<file path="src/rtl/imem_loader.sv">
// ---------------------------------------------------------------------------
// imem_loader
//
// Boot-time instruction-memory loader. Receives a byte stream, assembles it
// little-endian into 32-bit words and writes them to consecutive
// instruction-memory addresses starting at 0. The core's fetch stage is held
// stalled until the load finishes.
//
// Build option:
//   LOADER_CHECKSUM_EN  when defined, a running XOR of all payload bytes is
//                       kept. One trailing checksum byte is accepted after the
//                       last word, and err_o flags a mismatch. When undefined,
//                       the CHECK state and the XOR logic are absent and err_o
//                       is tied low.
//
// Parameters:
//   ADDR_WIDTH  word-address width (memory depth 2**ADDR_WIDTH words)
//   DATA_WIDTH  instruction word width (32)
//
// Ports:
//   clk           clock, all logic on the rising edge
//   rst           synchronous active-high reset; aborts any load in progress
//   start_i       begin a load (only looked at in IDLE and DONE)
//   word_count_i  number of words to load; saturated to 2**ADDR_WIDTH
//   byte_valid_i  source presents a byte
//   byte_data_i   byte payload
//   byte_ready_o  loader accepts a byte this cycle
//   imem_we_o     instruction-memory write strobe (one cycle per word)
//   imem_addr_o   word address of the write
//   imem_wdata_o  word to write
//   core_hold_o   high = fetch stage stalled
//   busy_o        load in progress
//   done_o        last load finished
//   err_o         checksum mismatch
//
// Handshake: a byte transfers on a rising edge where byte_valid_i and
// byte_ready_o are both high. The source keeps byte_valid_i/byte_data_i
// steady until that edge; byte_ready_o does not depend on byte_valid_i.
//
// The current FSM state is held in the `state` signal (type state_t) for
// checkers to observe.
// ---------------------------------------------------------------------------
module imem_loader #(
  parameter int ADDR_WIDTH = 8,
  parameter int DATA_WIDTH = 32
) (
  input  logic                  clk,
  input  logic                  rst,
  input  logic                  start_i,
  input  logic [ADDR_WIDTH:0]   word_count_i,
  input  logic                  byte_valid_i,
  input  logic [7:0]            byte_data_i,
  output logic                  byte_ready_o,
  output logic                  imem_we_o,
  output logic [ADDR_WIDTH-1:0] imem_addr_o,
  output logic [DATA_WIDTH-1:0] imem_wdata_o,
  output logic                  core_hold_o,
  output logic                  busy_o,
  output logic                  done_o,
  output logic                  err_o
);

  localparam int CW = ADDR_WIDTH + 1;
  localparam logic [CW-1:0] MAX_WORDS = {1'b1, {ADDR_WIDTH{1'b0}}};

`ifdef LOADER_CHECKSUM_EN
  typedef enum logic [2:0] {
    S_IDLE, S_RECV, S_WRITE, S_CHECK, S_DONE
  } state_t;
`else
  typedef enum logic [2:0] {
    S_IDLE, S_RECV, S_WRITE, S_DONE
  } state_t;
`endif

  state_t                  state;
  state_t                  state_nxt;
  logic [CW-1:0]           word_count;
  logic [CW-1:0]           word_idx;
  logic [1:0]              byte_idx;
  logic [23:0]             word_buf;   // bytes 0..2 of the word being built
  logic                    byte_ready_q;
  logic                    imem_we_q;
  logic [ADDR_WIDTH-1:0]   imem_addr_q;
  logic [DATA_WIDTH-1:0]   imem_wdata_q;
  logic                    core_hold_q;
  logic                    busy_q;
  logic                    done_q;
  logic                    byte_xfer;

`ifdef LOADER_CHECKSUM_EN
  logic [7:0]              xor_q;
  logic                    err_q;
`endif

  assign byte_xfer = byte_valid_i && byte_ready_q;

  // Next-state decode only; all state and outputs live in the always_ff.
  always_comb begin
    state_nxt = state;
    case (state)
      S_IDLE, S_DONE: begin
        if (start_i) begin
          // A zero-length load finishes at once; no checksum byte expected.
          state_nxt = (word_count_i == '0) ? S_DONE : S_RECV;
        end
      end
      S_RECV: begin
        if (byte_xfer && byte_idx == 2'd3) state_nxt = S_WRITE;
      end
      S_WRITE: begin
        if (word_idx + 1'b1 == word_count) begin
`ifdef LOADER_CHECKSUM_EN
          state_nxt = S_CHECK;
`else
          state_nxt = S_DONE;
`endif
        end else begin
          state_nxt = S_RECV;
        end
      end
`ifdef LOADER_CHECKSUM_EN
      S_CHECK: begin
        if (byte_xfer) state_nxt = S_DONE;
      end
`endif
      default: state_nxt = S_IDLE;
    endcase
  end

  always_ff @(posedge clk) begin
    if (rst) begin
      state        <= S_IDLE;
      word_count   <= '0;
      word_idx     <= '0;
      byte_idx     <= '0;
      word_buf     <= '0;
      byte_ready_q <= 1'b0;
      imem_we_q    <= 1'b0;
      imem_addr_q  <= '0;
      imem_wdata_q <= '0;
      core_hold_q  <= 1'b1;
      busy_q       <= 1'b0;
      done_q       <= 1'b0;
`ifdef LOADER_CHECKSUM_EN
      xor_q        <= '0;
      err_q        <= 1'b0;
`endif
    end else begin
      case (state)
        S_IDLE, S_DONE: begin
          if (start_i) begin
            word_count <= (word_count_i > MAX_WORDS) ? MAX_WORDS : word_count_i;
            word_idx   <= '0;
            byte_idx   <= '0;
`ifdef LOADER_CHECKSUM_EN
            xor_q      <= '0;
            err_q      <= 1'b0;
`endif
          end
        end
        S_RECV: begin
          if (byte_xfer) begin
            byte_idx <= byte_idx + 2'd1;
`ifdef LOADER_CHECKSUM_EN
            xor_q    <= xor_q ^ byte_data_i;
`endif
            case (byte_idx)
              2'd0: word_buf[7:0]   <= byte_data_i;
              2'd1: word_buf[15:8]  <= byte_data_i;
              2'd2: word_buf[23:16] <= byte_data_i;
              default: begin
                // Fourth byte: the word is complete, present it for WRITE.
                imem_wdata_q <= DATA_WIDTH'({byte_data_i, word_buf});
                imem_addr_q  <= word_idx[ADDR_WIDTH-1:0];
              end
            endcase
          end
        end
        S_WRITE: begin
          word_idx <= word_idx + 1'b1;
        end
`ifdef LOADER_CHECKSUM_EN
        S_CHECK: begin
          if (byte_xfer) err_q <= (byte_data_i != xor_q);
        end
`endif
        default: ;
      endcase

      // Outputs are registered as a decode of the state being entered.
      state        <= state_nxt;
`ifdef LOADER_CHECKSUM_EN
      byte_ready_q <= (state_nxt == S_RECV) || (state_nxt == S_CHECK);
      busy_q       <= (state_nxt == S_RECV) || (state_nxt == S_WRITE) ||
                      (state_nxt == S_CHECK);
`else
      byte_ready_q <= (state_nxt == S_RECV);
      busy_q       <= (state_nxt == S_RECV) || (state_nxt == S_WRITE);
`endif
      imem_we_q    <= (state_nxt == S_WRITE);
      done_q       <= (state_nxt == S_DONE);
      core_hold_q  <= (state_nxt != S_DONE);
    end
  end

  assign byte_ready_o = byte_ready_q;
  assign imem_we_o    = imem_we_q;
  assign imem_addr_o  = imem_addr_q;
  assign imem_wdata_o = imem_wdata_q;
  assign core_hold_o  = core_hold_q;
  assign busy_o       = busy_q;
  assign done_o       = done_q;
`ifdef LOADER_CHECKSUM_EN
  assign err_o        = err_q;
`else
  assign err_o        = 1'b0;
`endif

endmodule

</file>
<file path="config.mk">
export PLATFORM = ihp-sg13g2
export DESIGN_NAME = imem_loader
export DESIGN_NICKNAME = d
export VERILOG_FILES = /design/src/rtl/imem_loader.sv
export SDC_FILE = /design/constraint.sdc
export NUM_CORES = 1
export LEC_CHECK = 0
export CAP_MARGIN = 20
export CORE_UTILIZATION = 50
export CTS_CLUSTER_SIZE = 8
export DETAILED_ROUTE_END_ITERATION = 8
export DONT_BUFFER_PORTS = 1
export PLACE_DENSITY_LB_ADDON = 0.15
export REMOVE_ABC_BUFFERS = 1
export SLEW_MARGIN = 20
export SYNTH_ARGS = -nofsm -noshare
export SYNTH_HDL_FRONTEND = slang
export SYNTH_SLANG_ARGS = --single-unit
</file>
<file path="constraint.sdc">
create_clock -name clk -period 1.7 [get_ports clk]
set_input_delay 0.34 -clock clk [delete_from_list [all_inputs] [get_ports clk]]
set_output_delay 0.34 -clock clk [all_outputs]
set_load 0.03 [all_outputs]
</file>
## After elaboration in Yosys (flattened, before gate mapping)

Cells that the tools add are included.

- Output and inout bits: 46
- Input bits: 21
- Memory bits (read-only): 0
- Memories kept: 0
- Memory bits (writable): 0
- Bits in latches: 0
- Register bits after elaboration: 92

- Bitwise gates (word level): 1
- Muxes and demuxes: 11
- $add $sub $neg: 2
- Order comparisons: 1
- Div/mod/pow operators: 0
- Reductions and logical operators: 17
- Shifts and indexed selects: 0
- Equal/unequal tests: 13
- $mul: 0

Operators by type and width:

| operator | count |
|---|---|
| $mux 9 | 2 |
| $pmux 9 s2 | 1 |
| $reduce_and 3->1 | 5 |
| $eq 3x2->1 const B | 4 |
| $add 9x1->9 const B | 1 |
| $eq 9x9->1 | 1 |
| $gt 9x9->1 const B | 1 |
| $logic_not 9->1 | 1 |
| $pmux 3 s3 | 1 |
| $mux 2 | 4 |
| $eq 3x1->1 const B | 2 |
| $mux 3 | 2 |
| $eq 2x2->1 const B | 2 |
| $ne 2x2->1 const B | 2 |
| $pmux 2 s2 | 1 |
| $reduce_and 2->1 | 2 |
| $reduce_bool 2->1 | 2 |
| $logic_not 3->1 | 1 |
| $ne 3x2->1 const B | 1 |
| $reduce_or 3->1 | 1 |
| $add 2x1->2 const B | 1 |
| $eq 2x1->1 const B | 1 |
| $logic_and 1x1->1 | 2 |
| $logic_not 2->1 | 1 |
| 3 further kinds | 3 |

## Logic depth before layout (Yosys ltp)

Gate-level depths: netlist (run 1).

- Depth in word-level cells: 6
- Gate-level depth with buffers: 9
- Mapped depth without buffers: 6

## Least setup slack after synthesis (run 1)

Ideal clock, no wire load.

- Path kind: reg2reg
- Start point: register word_idx[2]
- End point: register core_hold_q (netlist: core_hold_o)
- Slack: 0.395 ns
- Data required time: 1.580 ns
- Arrival: 1.185 ns
- Clock period less this slack: 1.305 ns
- Stages on the path, launching flop included: 9
- Cells stage by stage: dfrbpq_1 -> and4_1 -> buf_2 -> and4_1 -> buf_8 -> mux2_1 -> a22oi_1 -> a22oi_1 -> nand2b_1

- Word-level cells in the longest chain between the ends: 5

RTL lines:

| what | RTL line | RTL |
|---|---|---|
| from (decl) | 79 | `logic [CW-1:0] word_idx;` |
| from (signal assigned) | 181 | `word_idx <= word_idx + 1'b1;` |
| $add 9x1->9 | 112 | `if (word_idx + 1'b1 == word_count) begin` |
| $eq 9x9->1 | 112 |  |
| $mux 2 | 112 |  |
| $pmux 3 s3 | 101 | `case (state)` |
| $ne 3x2->1 | 203 | `core_hold_q <= (state_nxt != S_DONE);` |
| to (signal assigned) | 203 |  |
| to (decl) | 86 | `logic core_hold_q;` |

No other way between the ends.
A chain may end at the register's enable or synchronous reset.

## Worst setup path after layout (run 1)

- Start point: register state[0]
- End point: register imem_wdata_q[0] (netlist: imem_wdata_o[0])

- Word-level cells in the longest chain between the ends: 2

RTL lines:

| what | RTL line | RTL |
|---|---|---|
| from (decl) | 76 | `state_t state;` |
| from (signal assigned) | 192 | `state <= state_nxt;` |
| $eq 3x1->1 | 150 | `case (state)` |
| $reduce_and 3->1 (no source line) | n/a |  |
| to (signal assigned) | 174 | `imem_wdata_q <= DATA_WIDTH'({byte_data_i, word_buf});` |
| to (decl) | 85 | `logic [DATA_WIDTH-1:0] imem_wdata_q;` |

No other way between the ends.

==> results of run 1 <==
-- worst paths after layout --
check / end / cells past startpoint
min: word_count[0] / 1
min reg2reg: imem_wdata_o[3] / 2
max reg2reg: imem_wdata_o[0] / 8
max: imem_wdata_o[0] / 8
-- power groups by stage --
stage	Sequential, mW	Combinational (mW)	Clock (mW)
final	2.93	0.0908	1.25
after CTS	2.93	0.0874	1.28
after global placement	2.96	0.0852	0
after global routing	2.93	0.104	1.37
after detailed placement	2.97	0.0870	0
after floorplan	2.96	0.0721	0
-- cells by family after synthesis --
kind of cell	after synthesis	synth area share (%)
mux	3	0.709
compound gates	103	12.4
xor+xnor	12	2.27
simple gates	213	22.7
flops	91	58.1
buf+inv	32	3.64
other cells	2	0.189
-- state kept, by name, indices dropped and copies added (netlist names) --
register,cells
done_o,1
state,2
imem_wdata_o,32
word_idx,9
byte_idx,2
busy_o,1
imem_addr_o,8
core_hold_o,1
word_count,9
byte_ready_o,1
imem_we_o,1
word_buf,24
-- critical path, cell delays in order (launching register included) --
cell and delay (ns):
sg13g2_dfrbpq_1 0.23, sg13g2_nor2b_1 0.17, sg13g2_and3_1 0.19, sg13g2_and2_1 0.16
sg13g2_and2_1 0.20, sg13g2_buf_1 0.12, sg13g2_buf_1 0.16, sg13g2_nand2_1 0.08
sg13g2_a21oi_1 0.08
-- cells in the final DEF (no fill, tap or decap), drive strengths merged, types with 6 or more instances in the layout --
cell / instances
nor2: 13
buf: 45
nand2: 144
nor2b: 8
and2: 6
a21oi: 87
xnor2: 9
inv: 7
nor3: 6
o21ai: 9
nand3b: 14
dfrbpq: 91
tiehi: 91
nand3: 6
-- cell type report --
cell class              count  area [um2]  share of cell area (%)
clock inverters             5        27.2                   0.313
inverters                   2        10.9                   0.125
clock buffers              17         392                    4.51
repair buffers             28         210                    2.42
multi-input cells         331        2920                    33.7
tie cells                  92         668                    7.68
flip-flops and latches     91        4460                    51.3
-- layer usage --
layer   share of wire (%)  vias to the layer above  global-route usage, %
Metal5                  0                        -                      0
Metal2                 53                     1382                   17.7
Metal1                  -                     1720                      -
Metal4               0.21                        0                      0
Metal3                 47                       15                   11.7
==> impl_metrics.sql, run 1 <==
INSERT INTO impl_metrics (metric_group, metric, value, unit) VALUES
('clocking', 'ctsRootBufferMaster', 'sg13g2_buf_4', ''),
('route', 'vias_per_cell', '5.51', ''),
('sta', 'final.setup.worst_slack', '0.182', 'ns'),
('power', 'swShare', '14.2', '%'),
('logic_synthesis', 'yosysWarningCount', '1', ''),
('clocking', 'cts_buffer_depth', '2', ''),
('logic_synthesis', 'synth_most_common_cell', 'sg13g2_nand2_1', ''),
('sta', 'worst_slew_margin_rel', '89.6', '%'),
('outcome', 'result_of_the_run', 'finished with violations', ''),
('clocking', 'ctsHoldBuffers', '0', ''),
('floorplan', 'coreArea', '14900', 'um2'),
('sta', 'achievable-frequency', '0.659', 'GHz'),
('setup_path', 'worstPathArrival', '1.73', 'ns'),
('clocking', 'total_cts_buffers', '17', ''),
('route', 'wl_metal2', '6690', 'um'),
('run', 'drv.max_cap_violation_count', '0', ''),
('logic_synthesis', 'netlist-cell-type-count', '29', ''),
('logic_synthesis', 'synthCells', '456', ''),
('logic_synthesis', 'synth_top_area_share', '58.1', '%'),
('floorplan', 'floorplan.io_pins', '67', ''),
('clocking', 'cts.reportedPaths.clkPinSlew', '0.04', 'ns'),
('sta', 'finalSetupViolCount', '0', ''),
('sta', 'period_share', '89.3', '%'),
('power', 'power.combinational.fraction', '2.1', '%'),
('clocking', 'worst_skew_pair.late_latency', '0.34', 'ns'),
('power', 'power-per-cell-area', '492', 'nW/um2'),
('power', 'power.internal', '3.67', 'mW'),
('sta', 'clock_skew_after_layout', '0.00559', 'ns'),
('logic_synthesis', 'synth.area.top_cells', 'sg13g2_dfrbpq_1 58%, sg13g2_nand2_1 14%, sg13g2_a21oi_1 10%', ''),
('final_layout', 'antennaDiodeCount', '0', ''),
('route', 'ant_nets', '0', ''),
('route', 'detail_route.iter0.violations', '173', ''),
('clocking', 'clock_tree_from_tritoncts', 'done', ''),
('final_layout', 'layout.filler_cells', '817', ''),
('worst_hold_path', 'min-delay-path-class', 'primary input to flip-flop', ''),
('grt', 'initial_antenna_violation_count', '0', ''),
('setup_path', 'setup.worst_path.class', 'flip-flop to flip-flop', ''),
('sta', 'slew_violations', '0', ''),
('final_layout', 'utilization', '58.2', '%'),
('floorplan', 'die_area', '25300', 'um2'),
('floorplan', 'tapcell.inserted', '0', ''),
('place', 'dpl_cell_area', '8270', 'um2'),
('power', 'worst_ir_drop_vdd', '9700', 'uV'),
('power', 'p_switching', '0.606', 'mW'),
('logic_synthesis', 'synth.cell_area', '7680', 'um2'),
('place', 'place_congestion', '0.481', ''),
('logic_synthesis', 'ys_seq_area_share', '58.1', '%'),
('sta', 'layout_min_cycle_time', '1.52', 'ns'),
('setup_path', 'critical_path.reg2reg.startpoint', 'state[0]', ''),
('setup_path', 'timing.critical_path.to_type', 'flip-flop', ''),
('floorplan', 'initial_core_util', '51.4', '%'),
('power', 'totalPowerFinal', '4.27', 'mW'),
('power', 'power_leakage', '417', 'nW'),
('route', 'dr_wl_metal4', '26', 'um'),
('worst_hold_path', 'hold_path_startpoint', 'rst', ''),
('setup_path', 'critical_path_peak_fanout', '8', ''),
('place', 'port_buffers', '0', ''),
('final_layout', 'layout.nets', '584', ''),
('logic_synthesis', 'flip_flop_and_latch_count_after_synthesis', '91', ''),
('final_layout', 'final_design_area_no_fill', '8690', 'um2'),
('clocking', 'htreeDepth', '4', ''),
('route', 'detail_route.first_pass.iterations', '4', ''),
('sta', 'drv_fanout', '1', ''),
('clocking', 'post_cts_gate_resize_count', '0', ''),
('floorplan', 'die_height', '159', 'um'),
('grt', 'number_of_global_route_vias_before_repair', '3348', ''),
('outcome', 'failing_checks', 'fanout limit', ''),
('sta', 'worstMarginPinSlew', '0.260', 'ns'),
('clocking', 'sink_count', '91', ''),
('power', 'clock_power_share', '29.2', '%'),
('place', 'place.detailed.hpwl', '9450', 'um');
Note: power is estimated with default switching activity, not from simulation.
==> run 2, diff against run 1 <==
- CELL_PAD_IN_SITES_DETAIL_PLACEMENT: not set -> 0
- CELL_PAD_IN_SITES_GLOBAL_PLACEMENT: not set -> 2
- CORE_UTILIZATION: 50 -> 41
==> run 2 against run 1 <==
Setup slack better by 0.012 ns. Wire length is 7.9% higher. First-iteration DRC count is 47% lower. Total power is 0.12% higher. Via count is 1.3% lower. Global-route usage is 0.61 points lower. The flow still finishes with violations (fanout limit). Non-clock buffer count is 4 lower. Clock power hardly changed. Combinational power is 1% higher. Maximum frequency is 0.78% higher. Core utilization is 10 points lower.
==> impl_metrics.sql, run 2 (synthesis results as in run 1) <==
INSERT INTO impl_metrics (metric_group, metric, value, unit) VALUES
('outcome', 'result_of_the_run', 'finished with violations', ''),
('outcome', 'failing_checks', 'fanout limit', ''),
('setup_path', 'setup.worst_path.class', 'flip-flop to flip-flop', ''),
('setup_path', 'critical_path.reg2reg.endpoint', 'imem_wdata_o[22]', ''),
('worst_hold_path', 'holdPathEnd', 'word_count[0]', ''),
('route', 'detail_route.wl_per_cell', '24.1', 'um'),
('sta', 'timing.final.hold_violations', '0', ''),
('clocking', 'worst_skew_pair.late_latency', '0.33', 'ns'),
('grt', 'grt.overflow.total', '0', ''),
('place', 'place.detailed.hpwl', '10100', 'um'),
('clocking', 'clock_tree_from_tritoncts', 'done', ''),
('setup_path', 'crit_path_cell_trace', 'nor2b_1, and3_1, and2_1, and2_1, buf_1, nand2_1, a21oi_1', ''),
('floorplan', 'die_w', '172', 'um'),
('power', 'seq_power_share', '68.6', '%'),
('final_layout', 'largest_register_ffs', '32', ''),
('setup_path', 'worst_setup_path_start_kind', 'flip-flop', ''),
('sta', 'final.setup.worst_slack', '0.194', 'ns'),
('sta', 'worst_slew_margin_rel', '85.3', '%'),
('route', 'detail_route.drc_violations', '0', ''),
('route', 'via_count', '3076', ''),
('sta', 'layout_min_cycle_time', '1.51', 'ns'),
('power', 'clock_power_share', '29.3', '%'),
('clocking', 'htreeDepth', '4', ''),
('power', 'power-per-cell-area', '494', 'nW/um2'),
('power', 'power.internal', '3.67', 'mW'),
('clocking', 'ctsHoldBuffers', '0', ''),
('floorplan', 'tapcell.inserted', '0', ''),
('sta', 'worstMarginPinSlew', '0.368', 'ns'),
('sta', 'drv_fanout', '1', ''),
('clocking', 'cts_setup_buffers', '0', ''),
('final_layout', 'antennaDiodeCount', '0', ''),
('floorplan', 'cell_row_count', '35', ''),
('setup_path', 'cp_data_required_time', '1.91', 'ns'),
('setup_path', 'critical_path_peak_fanout', '8', ''),
('clocking', 'post_cts_gate_resize_count', '0', ''),
('place', 'dpl.cell_count', '540', ''),
('sta', 'clock_skew_after_layout', '0.00535', 'ns'),
('place', 'pre_cts_slack', '0.186', 'ns'),
('place', 'place_congestion', '0.479', ''),
('clocking', 'sink_count', '91', ''),
('sta', 'finalSetupViolCount', '0', ''),
('route', 'vias_per_cell', '5.47', ''),
('run', 'drv.max_cap_violation_count', '0', ''),
('final_layout', 'layoutNonFillerInstCount', '562', ''),
('route', 'ant_nets', '0', ''),
('place', 'port_buffers', '0', ''),
('grt', 'grt_max_degree', '88', ''),
('final_layout', 'final_common_cell', 'sg13g2_nand2_1', ''),
('setup_path', 'crit_path_max_incr_delay', '0.24', 'ns'),
('setup_path', 'cpMostUsedCell', 'sg13g2_and2_1', ''),
('sta', 'timing.setup.tns', '0', 'ns'),
('final_layout', 'layout.nets', '580', ''),
('power', 'power_leakage', '607', 'nW'),
('worst_hold_path', 'whs_path_depth', '1', ''),
('setup_path', 'timing.critical_path.to_type', 'flip-flop', ''),
('floorplan', 'initial_core_util', '42.6', '%'),
('clocking', 'total_cts_buffers', '17', ''),
('final_layout', 'drive_gt1_share', '4.09', '%'),
('floorplan', 'die_area', '29500', 'um2'),
('power', 'p_switching', '0.612', 'mW'),
('final_layout', 'layout_common_cells', '144 x sg13g2_nand2_1, 91 x sg13g2_dfrbpq_1, 91 x sg13g2_tiehi, 87 x sg13g2_a21oi_1, 20 x sg13g2_buf_1', ''),
('clocking', 'cts_buffer_depth', '2', ''),
('clocking', 'cts.reportedPaths.clkPinSlew', '0.04', 'ns'),
('worst_hold_path', 'hold_path_startpoint', 'rst', ''),
('sta', 'hold_ws', '0.0672', 'ns'),
('route', 'detail_route.iter0.violations', '92', ''),
('setup_path', 'critical_path.reg2reg.startpoint', 'state[0]', ''),
('setup_path', 'register_to_register_path_depth', '7', ''),
('power', 'worst_ir_drop_vdd', '6280', 'uV'),
('grt', 'globalRouteTotalUtil', '6.55', '%'),
('route', 'finalWirelength', '13600', 'um'),
('sta', 'rsz_0062_raised_after_global_routing', 'false', ''),
('setup_path', 'crit_slowest_cell', 'sg13g2_dfrbpq_1', ''),
('setup_path', 'worstPathArrival', '1.71', 'ns'),
('floorplan', 'floorplan.io_pins', '67', ''),
('floorplan', 'coreArea', '18000', 'um2'),
('worst_hold_path', 'min-delay-path-class', 'primary input to flip-flop', ''),
('sta', 'achievable-frequency', '0.664', 'GHz'),
('setup_path', 'setup_slack_of_the_worst_register_to_register_path', '0.19', 'ns'),
('clocking', 'ctsRootBufferMaster', 'sg13g2_buf_4', ''),
('grt', 'initial_antenna_violation_count', '0', ''),
('final_layout', 'area.growth.synth_to_final', '12.9', '%'),
('grt', 'number_of_global_route_vias_before_repair', '3344', ''),
('floorplan', 'die_height', '172', 'um'),
('power', 'swShare', '14.3', '%'),
('grt', 'wire_length_of_the_first_global_routing_pass', '21700', 'um'),
('sta', 'period_share', '88.6', '%'),
('route', 'detail_route.first_pass.iterations', '4', ''),
('power', 'power.combinational.fraction', '2.2', '%'),
('sta', 'slew_violations', '0', '');
## run 2: changes by cell type in the layout (fill, tap and decap cells not counted), sizes merged
cell	delta
buf	-4
## run 2: power by group through the flow
stage / sequential, mW / combinational [mW] / clock, mW
finish: 2.93 / 0.0921 / 1.25
global route: 2.93 / 0.105 / 1.37
CTS: 2.93 / 0.0891 / 1.29
detailed placement: 2.97 / 0.0888 / 0
global placement: 2.97 / 0.0874 / 0
floorplan: 2.96 / 0.0721 / 0
## run 2: critical path, delay by kind of cell, from the launching register on
family | cells | cell delay (ns)
AO/OA/AOI/OAI | 1 | 0.08
buffers and inverters | 1 | 0.22
flip-flops | 1 | 0.24
AND/OR/NAND/NOR | 5 | 0.84
## run 2: how the worst max path moves through the flow
stage / from / endpoint / slack (ns) / cells after the start
after detailed placement: state[0] / imem_wdata_o[17] / 0.19 / 7
after global routing: state[0] / imem_wdata_o[18] / 0.03 / 7
final: state[0] / imem_wdata_o[22] / 0.19 / 7
after CTS: state[0] / imem_wdata_o[17] / 0.17 / 7
after floorplan: state[0] / done_o / 0.08 / 6
after global placement: state[0] / imem_wdata_o[18] / 0.30 / 7
## run 2: cell type report
cell class / count / area [um2]
Clock buffer: 17 / 392
Timing Repair Buffer: 24 / 187
Inverter: 2 / 10.9
Tie cell: 92 / 668
Sequential cell: 91 / 4460
Multi-Input combinational cell: 331 / 2920
Clock inverter: 5 / 27.2
Fill cell: 1097 / 9370
## run 2: through the flow
stage | power [mW] | utilization [%] | cell area (um2)
final | 4.28 | 48.1 | 8670
after global routing | 4.41 | 48.1 | 8670
after CTS | 4.31 | 48.1 | 8670
after detailed placement | 3.05 | 45.7 | 8250
after global placement | 3.05 | 45.7 | 8250
after floorplan | 3.03 | - | 8060
## run 2: routing by layer
layer   vias to the layer above  wire length [um]  track usage, %
Metal2                     1358              6900            14.7
Metal4                        0                49               0
Metal1                     1710                 -               -
Metal3                        8              6610            11.7
Metal5                        -                 0               0
==> run 3, diff against run 2 <==
- ABC_AREA: not set -> 1
==> run 3 against run 2 <==
The flow still finishes with violations (fanout limit). Sequential share of layout area up 1.0 points. Total power up 0.48%. Setup slack better by 0.10 ns. Synthesized cell count down 4.8%. Final cell count up 0.18%. Clock power about the same. Register-to-register slack better by 0.10 ns. Highest routed layer unchanged. Sequential power about the same. Clock-buffer cell count unchanged. Global-route usage down 0.13 points.
==> impl_metrics.sql, run 3 <==
INSERT INTO impl_metrics (metric_group, metric, value, unit) VALUES
('outcome', 'result_of_the_run', 'finished with violations', ''),
('outcome', 'failing_checks', 'fanout limit', ''),
('grt', 'initial_antenna_violation_count', '0', ''),
('sta', 'slew_violations', '0', ''),
('place', 'place_congestion', '0.490', ''),
('sta', 'layout_min_cycle_time', '1.40', 'ns'),
('floorplan', 'die_height', '169', 'um'),
('route', 'detail_route.iter0.violations', '111', ''),
('route', 'dr_wl_metal4', '60', 'um'),
('logic_synthesis', 'flip_flop_and_latch_count_after_synthesis', '91', ''),
('logic_synthesis', 'netlist-cell-type-count', '26', ''),
('sta', 'timing.final.hold_violations', '0', ''),
('clocking', 'clock_tree_from_tritoncts', 'done', ''),
('power', 'totalPowerFinal', '4.30', 'mW'),
('logic_synthesis', 'synth.area.top_cells', 'sg13g2_dfrbpq_1 61%, sg13g2_a21oi_1 9.7%, sg13g2_o21ai_1 8.4%', ''),
('final_layout', 'layoutNonFillerInstCount', '563', ''),
('sta', 'rsz_0062_raised_after_global_routing', 'false', ''),
('sta', 'timing.setup.tns', '0', 'ns'),
('setup_path', 'critical_path.reg2reg.startpoint', 'word_idx[1]', ''),
('clocking', 'cts_setup_buffers', '0', ''),
('setup_path', 'cp_endpoint', 'done_o', ''),
('place', 'port_buffers', '0', ''),
('logic_synthesis', 'synthesis.area_per_instance', '16.9', 'um2'),
('logic_synthesis', 'synth_most_common_cell', 'sg13g2_dfrbpq_1', ''),
('route', 'ant_nets', '0', ''),
('grt', 'number_of_global_route_vias_before_repair', '3171', ''),
('route', 'finalWirelength', '12800', 'um'),
('setup_path', 'critical_path.reg2reg.endpoint', 'done_o', ''),
('logic_synthesis', 'synthCells', '434', ''),
('clocking', 'ctsHoldBuffers', '0', ''),
('sta', 'final.setup.worst_slack', '0.297', 'ns'),
('logic_synthesis', 'yosysTopAreaCell', 'sg13g2_dfrbpq_1', ''),
('logic_synthesis', 'synth_top_area_share', '60.9', '%'),
('floorplan', 'cell_row_count', '34', ''),
('power', 'power-per-cell-area', '506', 'nW/um2'),
('setup_path', 'timing.critical_path.to_type', 'flip-flop', ''),
('grt', 'grt_max_degree', '22', ''),
('logic_synthesis', 'ys_top_cells_by_count', '91 x sg13g2_dfrbpq_1, 78 x sg13g2_a21oi_1, 68 x sg13g2_o21ai_1', ''),
('setup_path', 'setup.worst_path.class', 'flip-flop to flip-flop', ''),
('place', 'place.detailed.hpwl', '9970', 'um'),
('clocking', 'worst_skew_pair.late_latency', '0.33', 'ns'),
('place', 'dpl.cell_count', '541', ''),
('route', 'detail_route.wl_per_cell', '22.8', 'um'),
('place', 'pre_cts_slack', '0.268', 'ns'),
('sta', 'worstMarginPinSlew', '0.282', 'ns'),
('logic_synthesis', 'synth_ff_type', 'sg13g2_dfrbpq_1', ''),
('clocking', 'total_cts_buffers', '17', ''),
('final_layout', 'layout.nets', '581', ''),
('clocking', 'htreeDepth', '4', ''),
('setup_path', 'worstPathArrival', '1.62', 'ns'),
('route', 'wl_metal3', '5710', 'um'),
('worst_hold_path', 'min-delay-path-class', 'primary input to flip-flop', ''),
('final_layout', 'drive_gt1_share', '5.68', '%'),
('setup_path', 'critPathLaunch', 'word_idx[1]', ''),
('grt', 'wire_length_of_the_first_global_routing_pass', '20600', 'um'),
('floorplan', 'tapcell.inserted', '0', ''),
('setup_path', 'worst_setup_path_start_kind', 'flip-flop', ''),
('route', 'detail_route.drc_violations', '0', ''),
('sta', 'achievable-frequency', '0.713', 'GHz'),
('route', 'wl_metal2', '7080', 'um'),
('clocking', 'cts.reportedPaths.clkPinSlew', '0.04', 'ns'),
('setup_path', 'setup_slack_of_the_worst_register_to_register_path', '0.30', 'ns'),
('grt', 'grt.overflow.total', '0', ''),
('final_layout', 'largest_register_ffs', '32', ''),
('sta', 'clock_skew_after_layout', '0.00283', 'ns'),
('setup_path', 'register_to_register_path_depth', '12', ''),
('clocking', 'ctsRootBufferMaster', 'sg13g2_buf_4', ''),
('floorplan', 'floorplan.io_pins', '67', ''),
('grt', 'globalRouteTotalUtil', '6.41', '%'),
('route', 'detail_route.first_pass.iterations', '4', ''),
('power', 'worst_ir_drop_vdd', '5240', 'uV'),
('clocking', 'post_cts_gate_resize_count', '0', ''),
('sta', 'drv_fanout', '1', ''),
('floorplan', 'initial_core_util', '42.8', '%'),
('clocking', 'cts_buffer_depth', '2', ''),
('final_layout', 'antennaDiodeCount', '0', ''),
('setup_path', 'critical_path_peak_fanout', '6', ''),
('sta', 'period_share', '82.6', '%'),
('final_layout', 'area.growth.synth_to_final', '16.2', '%'),
('route', 'vias_per_cell', '5.26', ''),
('floorplan', 'coreArea', '17100', 'um2'),
('run', 'drv.max_cap_violation_count', '0', ''),
('logic_synthesis', 'synth.cell_area', '7320', 'um2'),
('logic_synthesis', 'ys_seq_area_share', '60.9', '%'),
('sta', 'finalSetupViolCount', '0', ''),
('logic_synthesis', 'yosysWarningCount', '1', ''),
('clocking', 'sink_count', '91', ''),
('floorplan', 'die_w', '169', 'um'),
('power', 'power_leakage', '569', 'nW'),
('floorplan', 'die_area', '28400', 'um2'),
('route', 'via_count', '2964', ''),
('final_layout', 'layout_common_cells', '91 x sg13g2_dfrbpq_1, 91 x sg13g2_tiehi, 78 x sg13g2_a21oi_1, 68 x sg13g2_o21ai_1, 62 x sg13g2_inv_1', ''),
('setup_path', 'cp_data_required_time', '1.92', 'ns'),
('sta', 'worst_slew_margin_rel', '88.7', '%');
-- run 3: layer usage --
layer | part of all wire, % | track usage, % | vias to the layer above
Metal5 | 0 | 0 | -
Metal4 | 0.47 | 0 | 0
Metal1 | - | - | 1680
Metal3 | 44 | 10.3 | 15
Metal2 | 55 | 15.9 | 1269
-- run 3: metrics by stage --
step	area (um2)	hold WS [ns]	utilization, %
4_1_cts	8500	0.0553	49.8
5_1_grt	8500	0.0341	49.8
3_5_place_dp	8080	0.281	47.3
2_1_floorplan	7790	0.271	-
6_report	8500	0.0599	49.8
3_3_place_gp	8080	0.279	47.3
-- run 3: cells by family (layout without fill, tap and decap cells) --
group,after synthesis,in the layout,share of synthesized area [%]
XOR/XNOR,6,6,1.19
AND/OR/NAND/NOR,97,97,11.2
other,2,92,0.198
buffers and inverters,83,122,7.04
AO/OA/AOI/OAI,155,155,19.4
flip-flops,91,91,60.9
-- run 3: how the worst min path moves through the flow --
stage	startpoint	end	slack, ns	cells after the start
final	rst	state[1]	0.06	1
after global routing	rst	state[1]	0.03	1
after CTS	rst	state[1]	0.06	1
after detailed placement	word_buf[19]	imem_wdata_o[19]	0.28	2
after global placement	word_buf[21]	imem_wdata_o[21]	0.28	2
after floorplan	word_buf[0]	word_buf[0]	0.27	2
-- run 3: cell type report --
class / instances / area, um2
clock buffer: 17 / 392
multi-input combinational: 258 / 2330
fill: 997 / 8590
clock inverter: 5 / 27.2
sequential: 91 / 4460
timing repair buffer: 40 / 296
inverter: 60 / 332
tie: 92 / 668
-- run 3: critical path, cell delays in order, from the launching register on --
cell             delay (ns)
sg13g2_dfrbpq_1        0.24
sg13g2_nand4_1         0.26
sg13g2_nand2b_1        0.14
sg13g2_nand2_1         0.07
sg13g2_nand2_1         0.04
sg13g2_nand2_1         0.05
sg13g2_nor2_1          0.08
sg13g2_nand2_1         0.07
sg13g2_nor2_2          0.05
sg13g2_nand3_1         0.15
sg13g2_nand2_1         0.08
sg13g2_nand2_2         0.06
sg13g2_inv_2           0.03
-- run 3: where the power goes --
part | internal, mW | switching (mW)
logic | 0.0256 | 0.0799
registers | 2.92 | 0.0102
clock network | 0.718 | 0.544
total | 3.66 | 0.635
